### src/rtl/mul_arbiter.sv
// Two-requester front end for a shared iterative multiplier.
// One operation is in flight at a time: a requester's operand pair is
// accepted in IDLE, issued to the multiplier, the product is held and
// returned to the requester that owns it, then the next request is accepted.
module mul_arbiter #(
    parameter int RR_EN = 1
) (
    input  logic        clk,
    input  logic        reset,
    // requester 0
    input  logic        req0_valid,
    output logic        req0_ready,
    input  logic [32:0] req0_src1,
    input  logic [32:0] req0_src2,
    output logic        rsp0_valid,
    input  logic        rsp0_ready,
    output logic [63:0] rsp0_result,
    // requester 1
    input  logic        req1_valid,
    output logic        req1_ready,
    input  logic [32:0] req1_src1,
    input  logic [32:0] req1_src2,
    output logic        rsp1_valid,
    input  logic        rsp1_ready,
    output logic [63:0] rsp1_result,
    // shared multiplier
    output logic        mul_in_valid,
    input  logic        mul_in_ready,
    output logic [32:0] mul_src1,
    output logic [32:0] mul_src2,
    input  logic        mul_out_valid,
    input  logic [63:0] mul_result,
    // status
    output logic [15:0] done0_cnt,
    output logic [15:0] done1_cnt,
    output logic        err_spurious
);

    typedef enum logic [1:0] {
        ST_IDLE  = 2'd0,
        ST_ISSUE = 2'd1,
        ST_BUSY  = 2'd2,
        ST_RESP  = 2'd3
    } state_t;

    state_t      state_q, state_d;
    logic [32:0] src1_q, src1_d;
    logic [32:0] src2_q, src2_d;
    logic        owner_q, owner_d;
    logic        last_grant_q, last_grant_d;
    logic [63:0] hold_q, hold_d;
    logic [15:0] cnt0_q, cnt0_d;
    logic [15:0] cnt1_q, cnt1_d;
    logic        err_q, err_d;
    logic        mul_in_valid_q, mul_in_valid_d;
    logic        rsp0_valid_q, rsp0_valid_d;
    logic        rsp1_valid_q, rsp1_valid_d;

    logic [1:0]  grant_s;
    logic        idle_s;

    // One-hot grant: bit 0 = requester 0, bit 1 = requester 1.
    // With round-robin a tie goes to whoever was not granted last
    // (last = 1 means requester 1 went last, so requester 0 wins).
    function automatic logic [1:0] arb_grant(input logic v0, input logic v1, input logic last);
        logic [1:0] g;
        g = 2'b00;
        if (v0 && v1) begin
            if (RR_EN != 0) begin
                g = last ? 2'b01 : 2'b10;
            end else begin
                g = 2'b01;
            end
        end else if (v0) begin
            g = 2'b01;
        end else if (v1) begin
            g = 2'b10;
        end else begin
            g = 2'b00;
        end
        return g;
    endfunction

    // Arbitration decision and request-side ready outputs (only meaningful in IDLE).
    always_comb begin
        grant_s    = arb_grant(req0_valid, req1_valid, last_grant_q);
        idle_s     = (state_q == ST_IDLE);
        req0_ready = idle_s && grant_s[0] && !reset;
        req1_ready = idle_s && grant_s[1] && !reset;
    end

    // Next-state and datapath update for the single outstanding operation.
    always_comb begin
        state_d        = state_q;
        src1_d         = src1_q;
        src2_d         = src2_q;
        owner_d        = owner_q;
        last_grant_d   = last_grant_q;
        hold_d         = hold_q;
        cnt0_d         = cnt0_q;
        cnt1_d         = cnt1_q;
        err_d          = err_q;
        mul_in_valid_d = mul_in_valid_q;
        rsp0_valid_d   = rsp0_valid_q;
        rsp1_valid_d   = rsp1_valid_q;

        case (state_q)
            ST_IDLE: begin
                if (grant_s[0]) begin
                    src1_d         = req0_src1;
                    src2_d         = req0_src2;
                    owner_d        = 1'b0;
                    last_grant_d   = 1'b0;
                    mul_in_valid_d = 1'b1;
                    state_d        = ST_ISSUE;
                end else if (grant_s[1]) begin
                    src1_d         = req1_src1;
                    src2_d         = req1_src2;
                    owner_d        = 1'b1;
                    last_grant_d   = 1'b1;
                    mul_in_valid_d = 1'b1;
                    state_d        = ST_ISSUE;
                end else begin
                    state_d        = ST_IDLE;
                end
            end
            ST_ISSUE: begin
                if (mul_in_valid_q && mul_in_ready) begin
                    mul_in_valid_d = 1'b0;
                    state_d        = ST_BUSY;
                end else begin
                    state_d        = ST_ISSUE;
                end
            end
            ST_BUSY: begin
                if (mul_out_valid) begin
                    hold_d       = mul_result;
                    rsp0_valid_d = (owner_q == 1'b0);
                    rsp1_valid_d = (owner_q == 1'b1);
                    state_d      = ST_RESP;
                end else begin
                    state_d      = ST_BUSY;
                end
            end
            ST_RESP: begin
                if (rsp0_valid_q && rsp0_ready) begin
                    cnt0_d       = cnt0_q + 16'd1;
                    rsp0_valid_d = 1'b0;
                    state_d      = ST_IDLE;
                end else if (rsp1_valid_q && rsp1_ready) begin
                    cnt1_d       = cnt1_q + 16'd1;
                    rsp1_valid_d = 1'b0;
                    state_d      = ST_IDLE;
                end else begin
                    state_d      = ST_RESP;
                end
            end
            default: begin
                mul_in_valid_d = 1'b0;
                rsp0_valid_d   = 1'b0;
                rsp1_valid_d   = 1'b0;
                state_d        = ST_IDLE;
            end
        endcase

        // A result pulse outside BUSY has no owner: flag it and never use its data.
        if (mul_out_valid && (state_q != ST_BUSY)) begin
            err_d = 1'b1;
        end else begin
            err_d = err_d;
        end
    end

    // State registers with synchronous reset; reset aborts any in-flight operation.
    always_ff @(posedge clk) begin
        if (reset) begin
            state_q        <= ST_IDLE;
            src1_q         <= 33'd0;
            src2_q         <= 33'd0;
            owner_q        <= 1'b0;
            last_grant_q   <= 1'b1;
            hold_q         <= 64'd0;
            cnt0_q         <= 16'd0;
            cnt1_q         <= 16'd0;
            err_q          <= 1'b0;
            mul_in_valid_q <= 1'b0;
            rsp0_valid_q   <= 1'b0;
            rsp1_valid_q   <= 1'b0;
        end else begin
            state_q        <= state_d;
            src1_q         <= src1_d;
            src2_q         <= src2_d;
            owner_q        <= owner_d;
            last_grant_q   <= last_grant_d;
            hold_q         <= hold_d;
            cnt0_q         <= cnt0_d;
            cnt1_q         <= cnt1_d;
            err_q          <= err_d;
            mul_in_valid_q <= mul_in_valid_d;
            rsp0_valid_q   <= rsp0_valid_d;
            rsp1_valid_q   <= rsp1_valid_d;
        end
    end

    assign mul_in_valid = mul_in_valid_q;
    assign mul_src1     = src1_q;
    assign mul_src2     = src2_q;
    assign rsp0_valid   = rsp0_valid_q;
    assign rsp1_valid   = rsp1_valid_q;
    assign rsp0_result  = hold_q;
    assign rsp1_result  = hold_q;
    assign done0_cnt    = cnt0_q;
    assign done1_cnt    = cnt1_q;
    assign err_spurious = err_q;

endmodule
### config.mk
export PLATFORM = asap7
export DESIGN_NAME = mul_arbiter
export DESIGN_NICKNAME = d
export VERILOG_FILES = /design/src/rtl/mul_arbiter.sv
export SDC_FILE = /design/constraint.sdc
export NUM_CORES = 1
export LEC_CHECK = 0
export ABC_AREA = 1
export ABC_CLOCK_PERIOD_IN_PS = 260
export BUFFER_PORTS_ARGS = -buffer_cell BUFx2_ASAP7_75t_R
export CORE_MARGIN = 1.2
export CORE_UTILIZATION = 50
export CORNER = BC
export CTS_CLUSTER_DIAMETER = 20
export CTS_CLUSTER_SIZE = 25
export DETAILED_ROUTE_END_ITERATION = 16
export GPL_TIMING_DRIVEN = 0
export PLACE_DENSITY = 0.88
export SETUP_SLACK_MARGIN = 2.0
export SYNTH_ARGS = -nofsm -noshare
export SYNTH_HDL_FRONTEND = slang
export SYNTH_SLANG_ARGS = --single-unit
### constraint.sdc
# times in ps, capacitances in fF
create_clock -name clk -period 260 [get_ports clk]
set_clock_uncertainty 20 [all_clocks]
set_input_delay 13 -clock clk [delete_from_list [all_inputs] [get_ports clk]]
set_output_delay 13 -clock clk [all_outputs]
set_load 1 [all_outputs]
Yosys cells after proc, flatten, opt, wreduce, memory -nomap -nowiden
Index checks and enable logic that the tools add are counted.

Add/sub/neg operators: 2. $mul: 0. Div/mod/pow operators: 0. Order comparisons: 0. Equal/unequal tests: 10. Shift-type cells: 0. Mux-type cells: 27. Bitwise operators: 2. Reductions and logical operators: 21.

Operator list (count): 33-bit two-way mux (4); 16-bit by 1-bit adder with 16-bit output (second input constant) (2); 2-bit two-way mux (7); 1-bit two-way mux (12); 2-bit != test (second input constant) (6); 1-bit logical AND (9); 3-bit AND reduction (3); 2-bit one-hot mux with 4 select lines (1); 1-bit one-hot mux with 2 select lines (3); 2-bit AND reduction (3); 2-bit nonzero test (3); 2-bit == test (second input constant) (2); 4-bit AND reduction (1); 3-bit != test (second input constant) (1); 2-bit by 1-bit == test with 1-bit output (second input constant) (1); 2-bit zero test (1); 1-bit inverter (2); 1-bit zero test (1).

Register bits: 170. Bits in latches: 0. RAM bits: 0. Memory bits (read-only): 0. Input bits: 204. Output and inout bits: 232. Word-level logic and storage cells: 74. Memories: 0.

Depth between registers and ports, before layout
Gate-level depths: netlist (run 1).

Depth after elaboration: 6. Gate-level depth with buffers: 8. Mapped depth without buffers: 8.

Worst setup path before layout (run 1)
Ideal clock, no wire load.

Kind: register -> register. Start point: reg state_q[1]. End point: reg cnt1_q[3] (netlist: done1_cnt[3]). Library setup time: 15.0 ps. Data arrival time: 173.5 ps. Data required time: 225.0 ps. Path slack: 51.4 ps. Stages on the path, launching flop included: 8. Path buffers: 0. Clock period less this slack: 208.6 ps. Cells stage by stage: DFFHQNx1 NOR2x2 NAND2x2 NOR2x2 INVx3 NOR2x1 NOR2x1 OA21x2.

Cells in the longest elaborated chain, start to end: 2.

RTL lines: from (decl) (RTL line 46) `state_t state_q, state_d;`; from (signal assigned) (RTL line 190) `state_q <= state_d;`; 2-bit == test (RTL line 107) `case (state_q)`; 3-bit AND reduction (no line); to (signal assigned) (RTL line 197) `cnt1_q <= cnt1_d;`; to (decl) (RTL line 53) `logic [15:0] cnt1_q, cnt1_d;`.

No other way between the ends. A chain may end at the register's enable or synchronous reset.

Worst setup path after layout (run 1)
Start point: reg state_q[0]. End point: reg hold_q[10] (netlist: rsp0_result[10]).

Cells in the longest elaborated chain, start to end: 2.

RTL lines: 2-bit == test (RTL line 107); 2-bit AND reduction (no line); to (signal assigned) (RTL line 195) `hold_q <= hold_d;`; to (decl) (RTL line 51) `logic [63:0] hold_q, hold_d;`.

No other way between the ends.

==> impl_metrics.env, run 1 <==
export IMPL_outcome="complete, but fails checks"
export IMPL_failed_checks="hold timing"
export IMPL_synthTopCellsByArea="DFFHQNx1, OA21x2, NAND2x1"
export IMPL_regToRegStartpoint="state_q[0]"
export IMPL_worst_hold_slack_ps=-37.9
export IMPL_port_buffers=435
export IMPL_synth_cells=1081
export IMPL_cap_viol_max_count=0
export IMPL_core_rowCount=58
export IMPL_switching_share_pct=28.3
export IMPL_power_uw=2960
export IMPL_power_switching_uw=837
export IMPL_num_antenna_cells=0
export IMPL_drt_iter0_drc=347
export IMPL_n_fill_cell=686
export IMPL_critPathLaunchType="register"
export IMPL_min_period_over_period_pct=97.1
export IMPL_cts_num_sinks=170
export IMPL_tightest_slew_ps=61.8
export IMPL_place_gp_congestion=0.553
export IMPL_max_freq_ghz=3.96
export IMPL_vias=16534
export IMPL_start_util_pct=51.1
export IMPL_hold_path_class="in -> reg"
export IMPL_pwr_share_clk_pct=34.7
export IMPL_grt_pass1_vias=12612
export IMPL_powerDensity_mw_per_mm2=13300
export IMPL_cts_path_max_buffers=2
export IMPL_setup_violations=0
export IMPL_ys_flop_type="DFFHQNx1"
export IMPL_vdd_drop_max_uv=6440
export IMPL_ys_types=26
export IMPL_syn_num_nets=1285
export IMPL_fp_coreArea_um2=249
export IMPL_drcViolationCount=0
export IMPL_finalWirelength_um=6370
export IMPL_path_clk_slew_ps=17
export IMPL_yosysMostFrequentCell="INVx1"
export IMPL_grt_pass1_wl_um=6880
export IMPL_clockRootBuffer="BUFx4"
export IMPL_min_from="req0_src2[15]"
export IMPL_path_max_fanout=10
export IMPL_viasPerCell=6.89
export IMPL_grt_max_degree=17
export IMPL_cts_tree="done"
export IMPL_syn_area_um2=128
export IMPL_die_w_um=18.4
export IMPL_wl_per_cell_um=2.65
export IMPL_synth_top_area_share_pct=38.9
export IMPL_track_usage_pct=15.9
export IMPL_insertion_delay_ps=64
export IMPL_die_h_um=18.4
export IMPL_htreeDepth=4
export IMPL_areaGrowthSynthToFinish_pct=74.8
export IMPL_overflow=0
export IMPL_drive_above_1_share_pct=71.4
export IMPL_dp_hpwl_um=2930
export IMPL_setup_worst_path_start="state_q[0]"
export IMPL_nets=2475
export IMPL_hold_violations=8
export IMPL_worst_endpoint_required_ps=293
export IMPL_p_leak_uw=0.146
export IMPL_ys_seq_area_share_pct=38.9
export IMPL_crit_type="reg -> reg"
export IMPL_first_pass_iters=4
export IMPL_synth_seq_cells=170
export IMPL_avgSynthCellArea_um2=0.118
export IMPL_end_kind="register"
export IMPL_dieArea_um2=338
export IMPL_postRouteAntennaNets=0
export IMPL_finalMaxSlewViolations=0
export IMPL_synth_warnings=1
export IMPL_p_int_uw=2120
export IMPL_final_core_util_pct=89.4
export IMPL_totalNegativeSetupSlack_ps=0
export IMPL_min_period_ps=252
export IMPL_p_seq_share_pct=37.2
export IMPL_ys_top_cells_by_count="INVx1, DFFHQNx1, OA21x2"
export IMPL_max_slew_margin_pct=80.7
export IMPL_yosysTopAreaCell="DFFHQNx1"
export IMPL_arrival_ps=286
export IMPL_grt_setup_unrepaired="false"
export IMPL_io_pins=436
export IMPL_numCtsBuffers=17
export IMPL_synthArstFlopShare_pct=0
export IMPL_p_comb_share_pct=28.1
flip-flops by register name, summed over array words and instances, names as in the netlist, 2 cells and up:
| signal | flops |
|---|---|
| done0_cnt | 16 |
| done1_cnt | 16 |
| mul_src1 | 33 |
| mul_src2 | 33 |
| rsp0_result | 64 |
| state_q | 2 |
power groups by stage:
stage / combinational, uW / sequential [uW] / clock [uW]
final: 831 / 1100 / 1030
after global routing: 846 / 1100 / 1040
after CTS: 588 / 1090 / 1010
after detailed placement: 486 / 1120 / 0
after global placement: 482 / 1120 / 0
after floorplan: 324 / 1120 / 0
area by class of cell:
class                      instances  area, um2  share of cell area (%)
timing repair buffer            1172       85.5                    38.3
tap                              116       3.38                    1.52
inverter                         186       8.30                    3.72
clock buffer                      23       4.99                    2.24
multi-input combinational        598       59.0                    26.5
sequential                       170       49.6                    22.2
clock inverter                     9       1.66                   0.745
buffer                           126       10.6                    4.75
per-stage QoR:
stage          worst slack [ps]  cell area, um2  instances
4_1_cts                    8.10             194       2000
3_3_place_gp               38.2             163       1632
2_1_floorplan              51.4             128       1081
6_report                   7.65             223       2400
5_1_grt                    3.20             223       2400
3_5_place_dp               37.5             163       1632
routing by layer:
layer  vias up  GRT usage, %  wire (um)
M6           4             0          2
M3        2102          32.7       3140
M4         417          9.12        998
M7           -             0          6
M5           4          4.98        493
M1        5735             -          -
M2        8272          31.2       1730
logic make-up after synthesis:
group,Yosys count,share of synthesized area (%)
AO/OA/AOI/OAI,318,25.9
buffers and inverters,313,14.9
AND/OR/NAND/NOR,280,20.4
flip-flops,170,38.9
worst max-delay path, stage by stage (launching register included):
cell	delay, ps
DFFHQNx1	56
INVx2	14
NOR2x1	18
NAND2x1	23
BUFx3	24
BUFx3	23
OA21x2	20
BUFx2	13
OA21x2	16
BUFx2	14
layout by cell type, fill, tap and decap left out, drive strengths merged:
master,count
NOR2,66
NAND3,9
AND4,1
AOI211,1
AOI21,18
NAND2,112
DFFHQN,170
AND3,10
CKINVDC,3
OA21,132
AO21,76
OAI21,20
INV,192
BUF,1321
OR4,2
OA211,71
NOR3,1
OR2,1
AND2,78
timing repair:
action,CTS,global route
setup buffers,2,0
pin swaps,1,0
hold endpoints to repair,157,91
gates resized for setup,1,0
setup endpoints to repair,1,1
gates cloned,0,0
hold buffers,334,401
final timing paths:
path | depth (start not counted) | slack, ps | to
worst max-delay path | 9 | 8 | rsp0_result[10]
worst max register to register | 9 | 8 | rsp0_result[10]
worst min-delay path | 3 | -38 | mul_src2[15]
worst min register to register | 1 | 22 | done1_cnt[12]
No activity file was read; power rests on OpenSTA's default activity.
==> inputs of run 2 (changes only) <==
--- a/config.mk
+++ b/config.mk
@@ -16,6 +16,7 @@
 export DETAILED_ROUTE_END_ITERATION = 16
 export GPL_TIMING_DRIVEN = 0
 export PLACE_DENSITY = 0.88
+export REMOVE_ABC_BUFFERS = 1
 export SETUP_SLACK_MARGIN = 2.0
 export SYNTH_ARGS = -nofsm -noshare
 export SYNTH_HDL_FRONTEND = slang
==> run 2 against run 1 <==
- the flow finishes with violations (hold timing, setup timing)
- design area is 4.3% lower
- worst hold slack gained 12 ps
- sequential power about the same
- register-to-register slack worse by 18 ps
- cell count shrank 6.3%
- sequential share of layout area grew 1.0 points
- largest cell class unchanged
- count of clock-buffer cells in the layout down 4
- critical path depth is 1 lower
- flip-flop and latch count unchanged
- power down 3.4%
- global-route usage fell by 1.2 points
==> impl_metrics.env, run 2 (synthesized netlist as in run 1, its figures left out) <==
export IMPL_start_util_pct=51.1
export IMPL_die_w_um=18.4
export IMPL_multi_input_comb_area_um2=59.1
export IMPL_n_fill_cell=641
export IMPL_core_rowCount=58
export IMPL_arrival_ps=309
export IMPL_num_antenna_cells=0
export IMPL_max_slew_margin_pct=64.0
export IMPL_grt_max_degree=77
export IMPL_totalNegativeSetupSlack_ps=-114
export IMPL_setup_violations=22
export IMPL_postRouteAntennaNets=0
export IMPL_reg2regPathDepth=8
export IMPL_clockRootBuffer="BUFx4"
export IMPL_hold_depth=4
export IMPL_areaGrowthSynthToFinish_pct=67.3
export IMPL_max_freq_ghz=3.69
export IMPL_port_buffers=435
export IMPL_overflow=0
export IMPL_power_uw=2860
export IMPL_worst_endpoint_required_ps=298
export IMPL_nets=2324
export IMPL_drt_iter0_drc=307
export IMPL_min_period_ps=271
export IMPL_vias=15774
export IMPL_path_clk_slew_ps=18
export IMPL_slowest_delay_ps=50
export IMPL_seqCellArea_um2=49.6
export IMPL_drt_m2_wl_um=1610
export IMPL_critPathLaunchType="register"
export IMPL_powerDensity_mw_per_mm2=13400
export IMPL_cts_num_sinks=170
export IMPL_fin_ws_ps=-10.8
export IMPL_fp_coreArea_um2=249
export IMPL_post_dp_cell_area_um2=155
export IMPL_pre_cts_ws_ps=-28.6
export IMPL_slowest_stage="DFFHQNx2"
export IMPL_drive_above_1_share_pct=69.6
export IMPL_tightest_slew_ps=115
export IMPL_io_pins=436
export IMPL_cap_viol_max_count=0
export IMPL_viasPerCell=7.01
export IMPL_path_max_fanout=52
export IMPL_place_gp_congestion=0.567
export IMPL_first_pass_iters=4
export IMPL_vdd_drop_max_uv=7000
export IMPL_worst_hold_slack_ps=-26.0
export IMPL_htreeDepth=4
export IMPL_grt_pass1_wl_um=6410
export IMPL_worstPathCellList="BUFx3 -> NOR2x1 -> NAND2x2 -> BUFx16f -> OA21x2 -> BUFx2 -> OA21x2 -> BUFx2"
export IMPL_wl_per_cell_um=2.59
export IMPL_largest_reg_flops=64
export IMPL_dp_hpwl_um=2570
export IMPL_end_kind="register"
export IMPL_dieArea_um2=338
export IMPL_outcome="complete, but fails checks"
export IMPL_finish_instance_area_um2=213
export IMPL_grt_pass1_vias=12065
export IMPL_hold_violations=29
export IMPL_failed_checks="hold timing, setup timing"
export IMPL_layout_commonest_cell="BUFx2"
export IMPL_insertion_delay_ps=64
export IMPL_min_period_over_period_pct=104
export IMPL_hold_path_class="in -> reg"
export IMPL_layout_common_cells="BUFx2, INVx1, DFFHQNx1, OA21x2, NAND2x1"
export IMPL_finalWirelength_um=5830
export IMPL_m4_length_um=1050
export IMPL_numCtsBuffers=17
export IMPL_drcViolationCount=0
export IMPL_finalMaxSlewViolations=0
export IMPL_die_h_um=18.4
export IMPL_track_usage_pct=14.7
export IMPL_crit_type="reg -> reg"
export IMPL_p_leak_uw=0.138
export IMPL_cts_path_max_buffers=2
export IMPL_cts_tree="done"
export IMPL_dr_wl_m3_um=2790
run 2: stage by stage:
| stage | cells | util, % | hold WS, ps |
|---|---|---|---|
| 2_1_floorplan | 954 | - | -12.3 |
| 3_3_place_gp | 1505 | 60.9 | 15.5 |
| 3_5_place_dp | 1514 | 62.1 | 16.2 |
| 4_1_cts | 1860 | 74.1 | -42.8 |
| 5_1_grt | 2249 | 85.6 | -27.8 |
| 6_report | 2249 | 85.6 | -26.0 |
run 2: per-layer routing:
layer | track usage [%] | vias up | share of wire [%]
M6 | 0 | 0 | 0
M1 | - | 5433 | -
M7 | 0 | - | 0
M3 | 29.9 | 2089 | 48
M4 | 8.85 | 415 | 18
M2 | 28.3 | 7835 | 28
M5 | 5.07 | 2 | 6.6
run 2: report_power, final:
| group | switching (uW) | total (uW) | internal [uW] | leakage [uW] |
|---|---|---|---|---|
| sequential | 46.5 | 1100 | 1050 | 0.0278 |
| combinational | 314 | 784 | 470 | 0.105 |
| clock | 495 | 971 | 476 | 0.00520 |
| total | 855 | 2860 | 2000 | 0.138 |
run 2: area by class of cell:
type	instances	area share, %
inverters	186	3.98
multi-input cells	598	27.7
flip-flops and latches	170	23.2
repair buffers	1146	40.2
repair inverters	1	0.0410
clock inverters	13	1.42
clock buffers	19	1.84
well taps	116	1.58
run 2: repair_timing:
action	4_1_cts	5_1_grt
resized for setup	10	1
pin swaps	1	2
setup endpoints to repair	72	87
setup buffers	1	11
endpoints found under the hold margin	164	120
hold buffers	313	377
cloned	0	1
run 2: final timing paths:
path / from / end / slack (ps)
hold reg to reg: done1_cnt[12] / done1_cnt[12] / 23
hold / removal: req0_src1[26] / mul_src1[26] / -26
setup / recovery: state_q[1] / rsp0_result[31] / -11
setup reg to reg: state_q[1] / rsp0_result[31] / -11
run 2: critical path: cells and delay by family, from the launching register on:
kind / cells / cell delay [ps]
buf+inv: 4 / 67
flops: 1 / 50
compound gates: 2 / 50
simple gates: 2 / 41
==> inputs of run 3 (changes only) <==
--- a/config.mk
+++ b/config.mk
@@ -6,7 +6,7 @@
 export NUM_CORES = 1
 export LEC_CHECK = 0
 export ABC_AREA = 1
-export ABC_CLOCK_PERIOD_IN_PS = 260
+export ABC_CLOCK_PERIOD_IN_PS = 309
 export BUFFER_PORTS_ARGS = -buffer_cell BUFx2_ASAP7_75t_R
 export CORE_MARGIN = 1.2
 export CORE_UTILIZATION = 50
@@ -15,6 +15,7 @@
 export CTS_CLUSTER_SIZE = 25
 export DETAILED_ROUTE_END_ITERATION = 16
 export GPL_TIMING_DRIVEN = 0
+export HOLD_SLACK_MARGIN = 5.0
 export PLACE_DENSITY = 0.88
 export REMOVE_ABC_BUFFERS = 1
 export SETUP_SLACK_MARGIN = 2.0
==> constraint.sdc (replaced) <==
# times in ps, capacitances in fF
create_clock -name clk -period 309 [get_ports clk]
set_clock_uncertainty 20 [all_clocks]
set_input_delay 15.45 -clock clk [delete_from_list [all_inputs] [get_ports clk]]
set_output_delay 15.45 -clock clk [all_outputs]
set_load 1 [all_outputs]
==> run 3 against run 2 <==
- the run ends with hold timing unresolved
- register-to-register slack gained 27 ps
- global-route usage up 0.20 points
- critical path depth shrank 3
- design area decreased by 0.80%
- critical path type is now reg -> out
- first-iteration DRC count shrank 4.6%
==> impl_metrics.env, run 3 (synthesized netlist as in run 1, its figures left out) <==
export IMPL_dr_wl_m3_um=2750
export IMPL_layout_commonest_cell="BUFx2"
export IMPL_path_max_fanout=44
export IMPL_drt_m2_wl_um=1560
export IMPL_cts_path_max_buffers=2
export IMPL_cap_viol_max_count=0
export IMPL_clockRootBuffer="BUFx4"
export IMPL_r2r_end="rsp0_result[30]"
export IMPL_p_leak_uw=0.137
export IMPL_core_rowCount=58
export IMPL_areaGrowthSynthToFinish_pct=66.0
export IMPL_multi_input_comb_area_um2=59.1
export IMPL_largest_reg_flops=64
export IMPL_nets=2305
export IMPL_whs_endpoint="mul_src2[11]"
export IMPL_outcome="complete, but fails checks"
export IMPL_drt_iter0_drc=293
export IMPL_path_clk_slew_ps=16
export IMPL_die_h_um=18.4
export IMPL_fin_ws_ps=14.7
export IMPL_place_gp_congestion=0.567
export IMPL_num_antenna_cells=0
export IMPL_dieArea_um2=338
export IMPL_htreeDepth=4
export IMPL_m4_length_um=1040
export IMPL_powerDensity_mw_per_mm2=11300
export IMPL_failed_checks="hold timing"
export IMPL_hold_path_class="in -> reg"
export IMPL_worst_endpoint_required_ps=274
export IMPL_pre_cts_ws_ps=20.4
export IMPL_setup_violations=0
export IMPL_dp_hpwl_um=2570
export IMPL_hold_violations=30
export IMPL_track_usage_pct=14.9
export IMPL_insertion_delay_ps=64
export IMPL_max_slew_margin_pct=64.0
export IMPL_viasPerCell=6.91
export IMPL_min_from="req0_src2[11]"
export IMPL_min_period_ps=294
export IMPL_port_buffers=435
export IMPL_grt_max_degree=77
export IMPL_layout_common_cells="BUFx2, INVx1, DFFHQNx1, OA21x2, NAND2x1"
export IMPL_max_freq_ghz=3.40
export IMPL_grt_pass1_wl_um=6450
export IMPL_postRouteAntennaNets=0
export IMPL_die_w_um=18.4
export IMPL_final_core_util_pct=84.9
export IMPL_finalMaxSlewViolations=0
export IMPL_rrSetupSlack_ps=17
export IMPL_reg2regPathDepth=7
export IMPL_cts_tree="done"
export IMPL_regToRegStartpoint="state_q[0]"
export IMPL_finalWirelength_um=5710
export IMPL_end_kind="output pin"
export IMPL_vdd_drop_max_uv=5030
export IMPL_numCtsBuffers=17
export IMPL_start_util_pct=51.1
export IMPL_first_pass_iters=4
export IMPL_grt_pass1_vias=12045
export IMPL_power_uw=2380
export IMPL_seqCellArea_um2=49.6
export IMPL_wl_per_cell_um=2.56
export IMPL_crit_type="reg -> out"
export IMPL_finish_instance_area_um2=212
export IMPL_min_period_over_period_pct=95.2
export IMPL_tightest_slew_ps=115
export IMPL_vias=15419
export IMPL_n_fill_cell=718
export IMPL_post_dp_cell_area_um2=155
export IMPL_worst_hold_slack_ps=-23.4
export IMPL_io_pins=436
export IMPL_overflow=0
export IMPL_drcViolationCount=0
export IMPL_critPathLaunchType="register"
export IMPL_grt_setup_unrepaired="false"
export IMPL_fp_coreArea_um2=249
export IMPL_arrival_ps=259
export IMPL_drive_above_1_share_pct=69.3
export IMPL_hold_depth=4
export IMPL_cts_num_sinks=170
## run 3: layout make-up
class / count / share of cell area (%)
Multi-Input combinational cell: 598 / 27.9
Inverter: 186 / 3.96
Sequential cell: 170 / 23.4
Clock buffer: 19 / 1.85
Timing Repair Buffer: 1128 / 39.8
Clock inverter: 13 / 1.43
Tap cell: 116 / 1.60
## run 3: how the worst max path moves through the flow
stage               slack [ps]  cells after the start               to          from
global route                10                      5       req0_ready  last_grant_q
global placement          -262                      5  rsp0_result[20]    state_q[0]
floorplan                 -153                      6       rsp0_valid    state_q[0]
CTS                         22                      5       req0_ready  last_grant_q
detailed placement          20                      7     mul_src1[17]    state_q[1]
finish                      15                      5       req0_ready  last_grant_q
## run 3: per-layer routing
layer	track usage [%]	share of wire, %	vias to the layer above
M1	-	-	5395
M7	0	0	-
M3	30.3	48	1948
M4	9.07	18	362
M2	28.2	27	7712
M6	0	0	0
M5	5.58	6.4	2
## run 3: report_power, final
group          switching, uW  internal (uW)  leakage [uW]  total [uW]
Clock                    415            401       0.00520         816
Sequential              38.7            887        0.0277         926
Combinational            257            386         0.104         643
## run 3: repair_timing
item                                    in CTS  in global routing
hold endpoints to repair                   165                109
setup buffers                                0                  0
hold buffers                               311                373
endpoints found under the setup margin       1                  9
gates resized for setup                      2                  1
## run 3: metrics by stage
stage | instances | hold WS, ps | TNS (ps)
CTS | 1857 | -40.4 | 0
global route | 2230 | -25.5 | 0
finish | 2230 | -23.4 | 0
floorplan | 954 | -9.82 | -18230
global placement | 1505 | 17.9 | -36590
detailed placement | 1514 | 18.6 | 0
## run 3: critical path, stage by stage (launching register included)
cell      delay [ps]
DFFHQNx1          47
AO21x2            42
INVx3             34
BUFx16f           29
AND2x2            21
BUFx2             14
